==> src/rtl/mem_status_tracker.sv <==
`default_nettype none
// ============================================================================
// Module   : mem_status_tracker
// Purpose  : Terminating consumer of the S2MM write-engine status stream.
//            Every issued write command pushes its tag into an in-order FIFO.
//            Every returned status beat pops the head tag and is checked
//            against it. The block produces a one-cycle completion pulse per
//            beat and raises sticky error flags. After any error it blocks
//            further command issue until software pulses err_clear.
// Revision : 1.0  initial release
// ----------------------------------------------------------------------------
// Ports
//   aclk          in   1      clock
//   aresetn       in   1      asynchronous active-low reset
//   s_axis_valid  in   1      status beat valid
//   s_axis_ready  out  1      status beat ready (constant 1, never stalls)
//   s_axis_data   in   WIDTH  [7]OKAY [6]SLVERR [5]DECERR [4]INTERR [3:0]TAG
//   cmd_valid     in   1      write command issued this cycle (with cmd_ready)
//   cmd_ready     out  1      issue permitted
//   cmd_tag       in   4      tag of the issued command
//   done_valid    out  1      one-cycle completion pulse
//   done_tag      out  4      tag carried by the completing beat
//   done_ok       out  1      beat was OKAY with no error bits and tag matched
//   outstanding   out  CNT_W  commands issued and not yet completed
//   idle          out  1      nothing outstanding and state IDLE
//   err_status    out  1      sticky: beat with OKAY=0 or an error bit set
//   err_tag       out  1      sticky: beat tag differed from FIFO head
//   err_spurious  out  1      sticky: beat with nothing outstanding
//   err_clear     in   1      clears sticky flags and leaves FAULT
// ============================================================================
module mem_status_tracker #(
  parameter int WIDTH   = 8,
  parameter int MAX_OUT = 16,
  localparam int CNT_W  = $clog2(MAX_OUT + 1)
) (
  input  logic             aclk,
  input  logic             aresetn,
  input  logic             s_axis_valid,
  output logic             s_axis_ready,
  input  logic [WIDTH-1:0] s_axis_data,
  input  logic             cmd_valid,
  output logic             cmd_ready,
  input  logic [3:0]       cmd_tag,
  output logic             done_valid,
  output logic [3:0]       done_tag,
  output logic             done_ok,
  output logic [CNT_W-1:0] outstanding,
  output logic             idle,
  output logic             err_status,
  output logic             err_tag,
  output logic             err_spurious,
  input  logic             err_clear
);

  localparam int AW = $clog2(MAX_OUT);

  typedef enum logic [1:0] {
    ST_IDLE   = 2'd0,
    ST_ACTIVE = 2'd1,
    ST_FAULT  = 2'd2
  } state_t;

  state_t           state;
  state_t           state_nx;
  logic [AW:0]      wr_ptr;
  logic [AW:0]      rd_ptr;
  logic [3:0]       tag_mem [MAX_OUT];
  logic [CNT_W-1:0] out_nx;

  logic       issue;
  logic       accept;
  logic       pop;
  logic       spurious;
  logic       bad_status;
  logic       bad_tag;
  logic       any_err;
  logic [3:0] beat_tag;
  logic [3:0] head_tag;

  // Status is never back-pressured so the engine can never stall on us.
  assign s_axis_ready = 1'b1;

  assign issue      = cmd_valid & cmd_ready;
  assign accept     = s_axis_valid & s_axis_ready;
  assign pop        = accept & (outstanding != '0);
  assign spurious   = accept & (outstanding == '0);
  assign beat_tag   = s_axis_data[3:0];
  assign head_tag   = tag_mem[rd_ptr[AW-1:0]];
  assign bad_status = ~s_axis_data[7] | (|s_axis_data[6:4]);
  assign bad_tag    = (beat_tag != head_tag);
  assign any_err    = spurious | (pop & (bad_status | bad_tag));

  // Next outstanding count: a simultaneous push and pop cancel out.
  always_comb begin
    out_nx = outstanding;
    case ({issue, pop})
      2'b10:   out_nx = outstanding + 1'b1;
      2'b01:   out_nx = outstanding - 1'b1;
      default: out_nx = outstanding;
    endcase
  end

  // err_clear wins over an error detected in the same cycle, so that error
  // neither sets a flag nor enters FAULT. Leaving FAULT lands in IDLE or
  // ACTIVE depending on whether anything is still outstanding.
  always_comb begin
    state_nx = state;
    if (any_err && !err_clear) begin
      state_nx = ST_FAULT;
    end else if (state == ST_FAULT && !err_clear) begin
      state_nx = ST_FAULT;
    end else if (out_nx != '0) begin
      state_nx = ST_ACTIVE;
    end else begin
      state_nx = ST_IDLE;
    end
  end

  // Tag storage carries no reset: validity is defined purely by the pointers.
  always_ff @(posedge aclk) begin
    if (issue) begin
      tag_mem[wr_ptr[AW-1:0]] <= cmd_tag;
    end
  end

  always_ff @(posedge aclk or negedge aresetn) begin
    if (!aresetn) begin
      state        <= ST_IDLE;
      wr_ptr       <= '0;
      rd_ptr       <= '0;
      outstanding  <= '0;
      done_valid   <= 1'b0;
      done_tag     <= 4'd0;
      done_ok      <= 1'b0;
      err_status   <= 1'b0;
      err_tag      <= 1'b0;
      err_spurious <= 1'b0;
      cmd_ready    <= 1'b1;
      idle         <= 1'b1;
    end else begin
      state       <= state_nx;
      outstanding <= out_nx;

      // Pointers carry one extra bit and wrap naturally at 2*MAX_OUT.
      if (issue) begin
        wr_ptr <= wr_ptr + 1'b1;
      end
      if (pop) begin
        rd_ptr <= rd_ptr + 1'b1;
      end

      done_valid <= pop;
      done_ok    <= pop & ~bad_status & ~bad_tag;
      if (pop) begin
        done_tag <= beat_tag;
      end

      if (err_clear) begin
        err_status   <= 1'b0;
        err_tag      <= 1'b0;
        err_spurious <= 1'b0;
      end else begin
        err_status   <= err_status   | (pop & bad_status);
        err_tag      <= err_tag      | (pop & bad_tag);
        err_spurious <= err_spurious | spurious;
      end

      // Registered from next-state values: a full FIFO keeps cmd_ready low
      // for the whole cycle in which a beat frees a slot (no bypass).
      cmd_ready <= (out_nx < CNT_W'(MAX_OUT)) & (state_nx != ST_FAULT);
      idle      <= (out_nx == '0) & (state_nx == ST_IDLE);
    end
  end

endmodule
`default_nettype wire

==> config.mk <==
export PLATFORM = asap7
export DESIGN_NAME = mem_status_tracker
export DESIGN_NICKNAME = d
export VERILOG_FILES = /design/src/rtl/mem_status_tracker.sv
export SDC_FILE = /design/constraint.sdc
export NUM_CORES = 1
export LEC_CHECK = 0
export ABC_CLOCK_PERIOD_IN_PS = 470
export BUFFER_PORTS_ARGS = -buffer_cell BUFx3_ASAP7_75t_R
export CELL_PAD_IN_SITES_DETAIL_PLACEMENT = 0
export CELL_PAD_IN_SITES_GLOBAL_PLACEMENT = 1
export CORE_MARGIN = 2
export CORE_UTILIZATION = 50
export CORNER = TC
export CTS_BUF_LIST = BUFx4_ASAP7_75t_R
export CTS_CLUSTER_DIAMETER = 10
export DETAILED_ROUTE_END_ITERATION = 7
export GPL_TIMING_DRIVEN = 0
export PLACE_DENSITY_LB_ADDON = 0.1
export SKIP_CTS_REPAIR_TIMING = 1
export SKIP_LAST_GASP = 1
export SLEW_MARGIN = 5
export SYNTH_ARGS = -nofsm -noshare
export SYNTH_HDL_FRONTEND = slang
export SYNTH_SLANG_ARGS = --single-unit
==> constraint.sdc <==
# times in ps, capacitances in fF
create_clock -name aclk -period 470 [get_ports aclk]
set_input_delay 94 -clock aclk [delete_from_list [all_inputs] [get_ports aclk]]
set_output_delay 94 -clock aclk [all_outputs]
set_load 3 [all_outputs]
Word level (Yosys, flattened, before mapping):

Memories as Yosys holds them, arrays and structs flattened.
Index checks and enable logic that the tools add are counted.

* register bits: 28
* memory bits (writable): 64
* bits of input ports: 17
* word-level logic and storage cells: 60
* memories kept: 1

* add/subtract/negate cells: 4
* magnitude comparators: 1
* equality and inequality tests: 5
* muxes and demuxes: 9
* bitwise operators: 19
* reductions and logical operators: 9

Memories
* tag_mem: words 16, width 4, rd ports 1, clocked after memory_dff 0, wr ports 1, line 67 `logic [3:0] tag_mem [MAX_OUT];`

Operators by type and width (count)
* $add 5x1->5 const B: 3
* $and 1x1->1: 10
* $logic_not 5->1: 2
* $pmux 5 s2: 1
* $reduce_bool 5->1: 2
* $mux 1: 6
* $or 1x1->1: 6
* $lt 5x5->1 const B: 1
* $sub 5x1->5 const B: 1
* $eq 2x2->1 const B: 2
* $mux 2: 2
* $ne 4x4->1: 1
* $not 1->1: 3
* $reduce_or 3->1: 1
* $eq 2x1->1 const B: 1
* $logic_and 1x1->1: 2
* $logic_not 2->1: 1
* $ne 2x2->1 const B: 1
* $logic_not 1->1: 1

Logic depth before layout (Yosys ltp):

Gate-level depths: netlist (run 1).

* depth after elaboration: 10
* mapped depth: 12

Worst setup path after synthesis (run 1):

No wires, ideal clock.

* path type: input to register
* from: input port s_axis_valid
* to: register state[0]
* library setup time: 18.9 ps
* arrival time: 392.9 ps
* data required time: 451.1 ps
* slack: 58.2 ps
* stages on the path: 12
* cell sequence: INVx1 AOI211x1 FAx1 INVx1 FAx1 INVx1 OA21x2 AO32x1 XNOR2x2 OA211x2 NOR2x1 OA21x2

* word-level cells in the longest chain between the ends: 7
* elaborated cells between the ends (all ways): 12
* those cells by class: 2 x eq/ne; 4 x mux; 4 x bitwise; 2 x reduce/logical

RTL lines
* from (decl): line 38 `input logic s_axis_valid,`
* $and 1x1->1: line 85 `assign pop = accept & (outstanding != '0);`
* $eq 2x1->1 or $eq 2x2->1 (tied branches): line 96 `case ({issue, pop})`
* $pmux 5 s2: line 96
* $reduce_bool 5->1: line 112 `end else if (out_nx != '0) begin`
* $mux 1: line 112
* $mux 2: line 110 `end else if (state == ST_FAULT && !err_clear) begin`
* $mux 2 (*): line 108 `if (any_err && !err_clear) begin`
* via state_nx[0]: line 64 `state_t state_nx;`
* to (signal assigned): line 141 `state <= state_nx;`
* to (decl): line 63 `state_t state;`

Mark *: on every way through the listed nets, which the timed path passes. The rest lies on a longest branch.
A chain may end at the register's enable or synchronous reset.

Final worst setup path (run 1):

* from: register outstanding[2]
* to: register state[0]

* word-level cells in the longest chain between the ends: 8
* elaborated cells between the ends (all ways): 16
* those cells by class: 2 x add/sub; 2 x eq/ne; 4 x mux; 4 x bitwise; 4 x reduce/logical

RTL lines
* from (decl): line 47 `output logic [CNT_W-1:0] outstanding,`
* from (signal assigned): line 142 `outstanding <= out_nx;`
* parallel branches: the longest is 7 deep, another holds $sub 5x1->5
* $mux 2 (*): line 108
* via state_nx[0]: line 64

Mark *: on every way through the listed nets, which the timed path passes.

==> results.toml, run 1 <==
[timing]
setup-tns-final_ps = 0
worst_hold_slack_across_all_endpoints_ps = 29.6
max_freq_mhz = 2260
final_count_of_pins_violating_max_slew = 0
unrepaired_setup_endpoints_after_global_routing = "false"
max_slew_margin_pct = 71.2
final.period_utilization_pct = 94.2
setup_viol = 0
skew_ps = 4.67
finalHoldViolCount = 0
tightestPinTransition_ps = 92.0
final_period_minus_worst_setup_slack_ps = 443

[synthesis]
yosysTopAreaCellShare_pct = 28.5
synth_seq_cells = 90
area_fraction_in_compound_gates_after_synthesis_pct = 22.7
area_share_of_fa_ha_maj_cells_after_synthesis_pct = 0.623
netlist_instances = 481
cell_type_with_the_highest_aggregate_area_in_the_netlist = "DFFHQNx1_ASAP7_75t_R"
synthMostInstantiatedCell = "DFFHQNx1_ASAP7_75t_R"
syn-mean-instance-area_um2 = 0.136
yosysUniqueCellTypes = 33
yosys_warnings = 1
area_share_of_and_or_nand_nor_cells_after_synthesis_pct = 24.3
synth_common_cells = "DFFHQNx1_ASAP7_75t_R, AO21x1_ASAP7_75t_R, NAND2x1_ASAP7_75t_R, OA21x2_ASAP7_75t_R, INVx1_ASAP7_75t_R"
synth_comb_area_leader = "simple AND/OR/NAND/NOR gates"
most_used_flip_flop_cell_after_synthesis = "DFFHQNx1_ASAP7_75t_R"
netlist_area_um2 = 65.6
synth_xor_area_share_pct = 2.71
ys_async_sr_fraction_pct = 28.9
netlist_top_cells_area = "DFFHQNx1_ASAP7_75t_R, DFFASRHQNx1_ASAP7_75t_R, AO21x1_ASAP7_75t_R, NAND2x1_ASAP7_75t_R, OA21x2_ASAP7_75t_R"
synth.yosys.seq_area_share_pct = 43.5

[detailed_routing]
finalWirelength_um = 1300
via_per_inst = 6.98
drt.antenna.violating_nets = 0
drtIter0Drc = 95
remaining_drc_errors = 0
first_pass_iters = 3
via_count = 4446
wl_per_cell_um = 2.04

[worst_setup_path]
critPathLaunchType = "flop"
worst_r2r_startpoint = "outstanding[2]$_DFF_PN0_"
cp_slowest_cell = "DFFASRHQNx1_ASAP7_75t_R"
timing.reg2reg.worst_path_depth = 12
worst_r2r_endpoint = "state[0]$_DFF_PN0_"
critical_path.max_fanout = 7
timing.critical_path.required_ps = 518
timing.critical_path.arrival_ps = 491
crit_chain = "AND5x2, AOI211x1, FAx1, INVx1, FAx1, INVx1, OA21x2, AO32x1, XNOR2x2, OA211x2, NOR2x1, OA21x2"
timing.setup.critical_path_class = "reg -> reg"
critPathCaptureType = "flop"
rrSetupSlack_ps = 27
stage_delay_of_the_slowest_cell_on_the_critical_path_ps = 73

[die]
fp-row-count = 41
die_width_um = 15.5
initial_core_util_pct = 52.0
io-pin-count = 34
die_area_um2 = 239
die_h_um = 15.5
floorplan.core_area_um2 = 126

[grt]
first_global_vias = 3949
global_route.overflow_total = 0
grt_first_pass_wirelength_um = 2030
global_route.usage.total_pct = 6.67
grt_start_max_net_pins = 27

[cts]
cts_num_sinks = 90
cts.htree.levels = 3
clk-insertion-delay-late_ps = 66
cts.reportedPaths.clkPinSlew_ps = 25
maximum_clock_insertion_buffer_count = 2
tritoncts = "built"
cts_inserted_buffers = 9
root_buffer = "BUFx4_ASAP7_75t_R"

[layout]
final_net_count = 569
finish.cell_count_without_fillers = 637
post_route_cells_drive_above_1_share_pct = 32.6
num_antenna_cells = 0
filler_cell_count = 729
layout-area-overhead-vs-synth_pct = 11.8

[placed_design]
finalWeightedCongestion = 0.584
dp.final_hpwl_um = 962
port_buffers = 32
placed_cells = 621

[power]
max-vdd-ir-drop_mv = 4.08
power_per_unit_of_standard_cell_area_nw_per_um2 = 16200
leakage_nw = 55.8
finalPower_mw = 1.19

[run_status]
status = "finished clean"

[min_path]
timing.hold.worst.class = "in -> async"

[run]
drv_cap = 0
routing by layer:
metal | part of all wire (%) | wire [um] | up-vias | global-route usage (%)
M3 | 45 | 590 | 224 | 12.5
M7 | 0 | 0 | - | 0
M1 | - | - | 1726 | -
M6 | 0 | 0 | 0 | 0
M2 | 45 | 587 | 2467 | 16.6
M5 | 2.1 | 27 | 0 | 1.93
M4 | 7.3 | 95 | 29 | 1.48
stage by stage:
stage	area, um^2	setup WS (ps)	utilization (%)
after floorplan	66.7	58.2	-
after global placement	71.9	18.9	57.0
after detailed placement	71.9	12.9	57.0
after CTS	73.3	27.7	58.1
after global routing	73.3	12.0	58.1
final	73.3	27.2	58.1
worst max path at each step:
stage	start	to	slack, ps	cells past startpoint
final	outstanding[2]$_DFF_PN0_	state[0]$_DFF_PN0_	27	12
after detailed placement	s_axis_valid	state[0]$_DFF_PN0_	13	13
after global routing	outstanding[2]$_DFF_PN0_	state[0]$_DFF_PN0_	12	12
after floorplan	s_axis_valid	state[0]$_DFF_PN0_	58	12
after CTS	outstanding[2]$_DFF_PN0_	state[0]$_DFF_PN0_	28	12
after global placement	s_axis_valid	state[0]$_DFF_PN0_	19	13
cell usage in the layout (no fill, tap or decap), types with 5 or more instances in the layout:
cell type,count
BUFx4_ASAP7_75t_R,10
AOI22x1_ASAP7_75t_R,8
AND4x1_ASAP7_75t_R,6
OA21x2_ASAP7_75t_R,45
DFFHQNx1_ASAP7_75t_R,64
BUFx3_ASAP7_75t_R,35
NAND2x1_ASAP7_75t_R,57
BUFx2_ASAP7_75t_R,13
AOI211x1_ASAP7_75t_R,5
OR4x1_ASAP7_75t_R,5
OA211x2_ASAP7_75t_R,10
NOR2x1_ASAP7_75t_R,38
INVx1_ASAP7_75t_R,43
DFFASRHQNx1_ASAP7_75t_R,26
AND2x2_ASAP7_75t_R,37
INVx2_ASAP7_75t_R,6
AND3x1_ASAP7_75t_R,7
AO21x1_ASAP7_75t_R,59
TIEHIx1_ASAP7_75t_R,27
XNOR2x2_ASAP7_75t_R,10
OR3x1_ASAP7_75t_R,10
critical path, delay by kind of cell, from the launching register on:
kind / cells / cell delay, ps
XOR/XNOR: 1 / 28
buffers and inverters: 2 / 39
AO/OA/AOI/OAI: 5 / 143
flip-flops: 1 / 73
adder cells (fa/ha/maj): 2 / 76
AND/OR/NAND/NOR: 2 / 66
cell type report:
cell class / count / area [um^2] / share of cell area, %
Tap cell: 82 / 2.39 / 3.26
Inverter: 46 / 2.06 / 2.80
Timing Repair Buffer: 32 / 2.80 / 3.82
Clock buffer: 10 / 1.02 / 1.39
Sequential cell: 90 / 28.5 / 38.9
Tie cell: 27 / 1.18 / 1.61
Buffer: 19 / 2.00 / 2.72
Clock inverter: 6 / 0.408 / 0.557
Multi-Input combinational cell: 325 / 33.0 / 44.9
sequential cells by signal, indices dropped and copies added (netlist names), 2 cells and up:
register	flops
wr_ptr	4
outstanding	5
done_tag	4
rd_ptr	4
tag_mem	64
state	2
cell families after synthesis:
group	Yosys count
fa+ha+maj	2
other cells	1
flops	90
buf+inv	65
xor+xnor	11
simple gates	171
compound gates	141
power breakdown:
part / switching, mW / internal (mW)
Clock: 0.0768 / 0.0427
Combinational: 0.283 / 0.306
Sequential: 0.0782 / 0.402
Power figures use the tool's default switching activity.
==> inputs of run 2 (changes only) <==
--- a/config.mk
+++ b/config.mk
@@ -5,7 +5,7 @@
 export SDC_FILE = /design/constraint.sdc
 export NUM_CORES = 1
 export LEC_CHECK = 0
-export ABC_CLOCK_PERIOD_IN_PS = 470
+export ABC_CLOCK_PERIOD_IN_PS = 430
 export BUFFER_PORTS_ARGS = -buffer_cell BUFx3_ASAP7_75t_R
 export CELL_PAD_IN_SITES_DETAIL_PLACEMENT = 0
 export CELL_PAD_IN_SITES_GLOBAL_PLACEMENT = 1
==> constraint.sdc (replaced) <==
# times in ps, capacitances in fF
create_clock -name aclk -period 430 [get_ports aclk]
set_input_delay 86 -clock aclk [delete_from_list [all_inputs] [get_ports aclk]]
set_output_delay 86 -clock aclk [all_outputs]
set_load 3 [all_outputs]
==> results.toml, run 2 (synthesized netlist as in run 1, its figures left out) <==
[die]
io-pin-count = 34
die_h_um = 15.5
initial_core_util_pct = 52.0
die_width_um = 15.5
fp-row-count = 41
floorplan.core_area_um2 = 126
die_area_um2 = 239

[placed_design]
port_buffers = 32
placed_cells = 621
dp.final_hpwl_um = 962
place_ws_ps = -19.1
dpl-instance-area_um2 = 71.9
finalWeightedCongestion = 0.584

[timing]
max_freq_mhz = 2380
skew_ps = 4.61
tightestPinTransition_ps = 91.2
unrepaired_setup_endpoints_after_global_routing = "true"
final.setup.worst_slack_ps = 9.10
final_count_of_pins_violating_max_slew = 0
setup_viol = 0
finalHoldViolCount = 0
max_slew_margin_pct = 71.5
final.period_utilization_pct = 97.9
final_period_minus_worst_setup_slack_ps = 421

[power]
leakage_nw = 56.5
power_per_unit_of_standard_cell_area_nw_per_um2 = 17700
max-vdd-ir-drop_mv = 4.46
finalPower_mw = 1.31

[layout]
fin_util_pct = 58.5
mostFrequentLayoutCell = "DFFHQNx1_ASAP7_75t_R"
num_antenna_cells = 0
final_net_count = 575
mostFrequentLayoutCells = "DFFHQNx1_ASAP7_75t_R, AO21x1_ASAP7_75t_R, NAND2x1_ASAP7_75t_R"
post_route_cells_drive_above_1_share_pct = 33.3
non_filler_cell_area_final_um2 = 73.8
largest_reg_flops = 64
layout-area-overhead-vs-synth_pct = 12.6
finish.cell_count_without_fillers = 643

[detailed_routing]
via_per_inst = 6.93
first_pass_iters = 3
via_count = 4456
drt.antenna.violating_nets = 0
m3WireLength_um = 594
wl_per_cell_um = 2.02
m4_length_um = 96
route.layer.m2.wl_um = 584
drtIter0Drc = 92
finalWirelength_um = 1300
remaining_drc_errors = 0

[run_status]
status = "finished clean"

[cts]
clk-insertion-delay-late_ps = 65
root_buffer = "BUFx4_ASAP7_75t_R"
maximum_clock_insertion_buffer_count = 2
cts.reportedPaths.clkPinSlew_ps = 25
tritoncts = "built"
cts_num_sinks = 90
cts_inserted_buffers = 9
cts.htree.levels = 3

[worst_setup_path]
timing.setup.critical_path_class = "reg -> reg"
critPathLaunchType = "flop"
timing.critical_path.required_ps = 481
timing.reg2reg.worst_path_depth = 11
critPathCaptureType = "flop"
rrSetupSlack_ps = 9
worst_r2r_endpoint = "state[0]$_DFF_PN0_"
timing.critical_path.arrival_ps = 472
worst_r2r_startpoint = "outstanding[3]$_DFF_PN0_"
critical_path.max_fanout = 3

[grt]
global_route.overflow_total = 0
grt_first_pass_wirelength_um = 2030
global_route.usage.total_pct = 6.67
grt_start_max_net_pins = 27
first_global_vias = 3949

[min_path]
timing.hold.worst.class = "in -> async"

[run]
drv_cap = 0
[run 2: changes by cell type in the layout (fill, tap and decap cells not counted), sizes merged]
cell  previous run  this run
BUF             61        67
[run 2: how the worst max path moves through the flow]
stage | to | slack (ps) | from | cells after the start
after detailed placement | state[0]$_DFF_PN0_ | -19 | s_axis_valid | 13
after global routing | state[0]$_DFF_PN0_ | -2 | outstanding[0]$_DFF_PN0_ | 11
after floorplan | state[0]$_DFF_PN0_ | 20 | outstanding[2]$_DFF_PN0_ | 12
final | state[0]$_DFF_PN0_ | 9 | outstanding[3]$_DFF_PN0_ | 11
after global placement | state[0]$_DFF_PN0_ | -13 | s_axis_valid | 13
after CTS | state[0]$_DFF_PN0_ | -12 | outstanding[2]$_DFF_PN0_ | 12
[run 2: per-layer routing]
layer  track usage [%]  vias up  share of wire (%)
M4                1.48       29                7.4
M6                   0        0                  0
M3                12.5      220                 46
M5                1.93        0                2.1
M2                16.6     2469                 45
M7                   0        -                  0
M1                   -     1738                  -
[run 2: cell type report]
cell class,count,area (um^2)
well taps,82,2.39
multi-input cells,325,33.0
repair buffers,38,3.32
flip-flops and latches,90,28.5
clock inverters,6,0.408
inverters,46,2.06
clock buffers,10,1.02
plain buffers,19,2.00
fillers,728,52.3
tie cells,27,1.18
[run 2: where the power goes]
part	total [mW]	switching, mW	internal (mW)
clock network	0.130	0.0837	0.0467
logic	0.653	0.311	0.342
registers	0.524	0.0851	0.439
total	1.31	0.479	0.828
[run 2: through the flow]
stage | TNS (ps) | hold WS (ps)
6_report | 0 | 22.0
4_1_cts | -17.6 | 23.5
5_1_grt | -2.32 | 18.6
3_3_place_gp | -20.4 | 56.3
2_1_floorplan | 0 | 53.7
3_5_place_dp | -32.0 | 56.2
[run 2: worst max-delay path: stages (launching register included)]
cell and delay, ps:
DFFASRHQNx1_ASAP7_75t_R 71, AND5x2_ASAP7_75t_R 47, AOI211x1_ASAP7_75t_R 21, FAx1_ASAP7_75t_R 40
INVx1_ASAP7_75t_R 27, FAx1_ASAP7_75t_R 35, OA21x2_ASAP7_75t_R 28, AO32x1_ASAP7_75t_R 27
XNOR2x2_ASAP7_75t_R 37, OA211x2_ASAP7_75t_R 40, NOR2x1_ASAP7_75t_R 11, OA21x2_ASAP7_75t_R 22
==> inputs of run 3 (changes only) <==
--- a/config.mk
+++ b/config.mk
@@ -14,6 +14,7 @@
 export CORNER = TC
 export CTS_BUF_LIST = BUFx4_ASAP7_75t_R
 export CTS_CLUSTER_DIAMETER = 10
+export CTS_CLUSTER_SIZE = 25
 export DETAILED_ROUTE_END_ITERATION = 7
 export GPL_TIMING_DRIVEN = 0
 export PLACE_DENSITY_LB_ADDON = 0.1
==> constraint.sdc (replaced) <==
# times in ps, capacitances in fF
create_clock -name aclk -period 430 [get_ports aclk]
set_input_delay 64.5 -clock aclk [delete_from_list [all_inputs] [get_ports aclk]]
set_output_delay 64.5 -clock aclk [all_outputs]
set_load 3 [all_outputs]
==> results.toml, run 3 (synthesized netlist as in run 1, its figures left out) <==
[layout]
mostFrequentLayoutCells = "DFFHQNx1_ASAP7_75t_R, AO21x1_ASAP7_75t_R, NAND2x1_ASAP7_75t_R"
largest_reg_flops = 64
final_net_count = 576
post_route_cells_drive_above_1_share_pct = 33.5
finish.cell_count_without_fillers = 644
num_antenna_cells = 0
mostFrequentLayoutCell = "DFFHQNx1_ASAP7_75t_R"
filler_cell_count = 730
layout-area-overhead-vs-synth_pct = 12.7
non_filler_cell_area_final_um2 = 73.9

[die]
die_h_um = 15.5
die_width_um = 15.5
io-pin-count = 34
die_area_um2 = 239
floorplan.core_area_um2 = 126
initial_core_util_pct = 52.0
fp-row-count = 41

[detailed_routing]
via_count = 4485
remaining_drc_errors = 0
drtIter0Drc = 93
finalWirelength_um = 1310
first_pass_iters = 3
drt.antenna.violating_nets = 0
via_per_inst = 6.96
m3WireLength_um = 595
m4_length_um = 96
route.layer.m2.wl_um = 587
wl_per_cell_um = 2.03
top_signal_layer_used = "M5"

[worst_setup_path]
stage_delay_of_the_slowest_cell_on_the_critical_path_ps = 71
critical_path.max_fanout = 3
critPathLaunchType = "flop"
crit_chain = "AND5x2, AOI211x1, FAx1, INVx1, FAx1, OA21x2, AO32x1, XNOR2x2, OA211x2, NOR2x1, OA21x2"
worst_path_dominant_cell_family = "compound AO/OA/AOI/OAI gates"
worst-path-buf-inv = 1
cp_slowest_cell = "DFFASRHQNx1_ASAP7_75t_R"
timing.critical_path.arrival_ps = 473
timing.setup.critical_path_class = "reg -> reg"
critPathCaptureType = "flop"
timing.critical_path.required_ps = 481

[timing]
final.period_utilization_pct = 98.0
final.setup.worst_slack_ps = 8.57
setup-tns-final_ps = 0
unrepaired_setup_endpoints_after_global_routing = "true"
setup_viol = 0
max_freq_mhz = 2370
tightestPinTransition_ps = 91.5
finalHoldViolCount = 0
final_count_of_pins_violating_max_slew = 0
skew_ps = 4.70
final_period_minus_worst_setup_slack_ps = 421
max_slew_margin_pct = 71.4

[power]
p_int_mw = 0.828
seq_power_share_pct = 40.1
max-vdd-ir-drop_mv = 4.46
finalPower_mw = 1.31
power_per_unit_of_standard_cell_area_nw_per_um2 = 17700
p_clk_share_pct = 10.0
swShare_pct = 36.7
power_switching_mw = 0.481
leakage_nw = 56.6
p_comb_share_pct = 50.0

[grt]
first_global_vias = 3949
global_route.overflow_total = 0
grt_start_max_net_pins = 27
global_route.usage.total_pct = 6.67
grt_first_pass_wirelength_um = 2030

[min_path]
timing.hold.worst.class = "in -> reg"

[placed_design]
dp.final_hpwl_um = 962
finalWeightedCongestion = 0.584
placed_cells = 621
port_buffers = 32
place_ws_ps = -5.97
dpl-instance-area_um2 = 71.9

[cts]
cts_num_sinks = 90
root_buffer = "BUFx4_ASAP7_75t_R"
maximum_clock_insertion_buffer_count = 2
cts.htree.levels = 3
cts.reportedPaths.clkPinSlew_ps = 25
cts_inserted_buffers = 9
clk-insertion-delay-late_ps = 66
tritoncts = "built"

[run]
drv_cap = 0

[run_status]
status = "finished clean"
[run 3: cell types whose count changed in the layout (fill, tap and decap cells not counted)]
cell / previous run / this run
BUFx2_ASAP7_75t_R: 13 / 14
[run 3: per-stage QoR]
| step | hold slack, ps | utilization, % |
|---|---|---|
| after floorplan | 37.8 | - |
| after global placement | 56.3 | 57.0 |
| after detailed placement | 56.2 | 57.0 |
| after CTS | 2.02 | 58.1 |
| after global routing | 2.90 | 58.6 |
| final | 8.53 | 58.6 |
[run 3: per-layer routing]
layer	vias up	track usage, %
M7	-	0
M1	1740	-
M6	0	0
M5	0	1.93
M3	220	12.5
M2	2494	16.6
M4	31	1.48
[run 3: cell type report]
class	count	area [um^2]	share of cell area [%]
well taps	82	2.39	3.23
multi-input cells	325	33.0	44.6
clock inverters	6	0.408	0.552
inverters	46	2.06	2.78
tie cells	27	1.18	1.60
clock buffers	10	1.02	1.38
flip-flops and latches	90	28.5	38.6
repair buffers	39	3.40	4.60
plain buffers	19	2.00	2.70
[run 3: power by group through the flow]
stage / Sequential, mW / Clock, mW / Combinational [mW]
after floorplan: 0.527 / 0 / 0.557
after global placement: 0.535 / 0 / 0.637
after detailed placement: 0.535 / 0 / 0.642
after CTS: 0.525 / 0.132 / 0.645
after global routing: 0.532 / 0.141 / 0.685
final: 0.524 / 0.131 / 0.654
[run 3: worst paths after layout]
path                            depth (start not counted)                startpoint                  endpoint  slack (ps)
max in group asynchronous                               2                   aresetn            idle$_DFF_PN1_         358
min in group asynchronous                               2                   aresetn  outstanding[1]$_DFF_PN0_          16
worst max-delay path                                   11  outstanding[3]$_DFF_PN0_        state[0]$_DFF_PN0_           9
worst min register to register                          1         err_tag$_DFF_PN0_         err_tag$_DFF_PN0_          55
worst min-delay path                                    2                 err_clear      err_status$_DFF_PN0_           9
worst max register to register                         11  outstanding[3]$_DFF_PN0_        state[0]$_DFF_PN0_           9
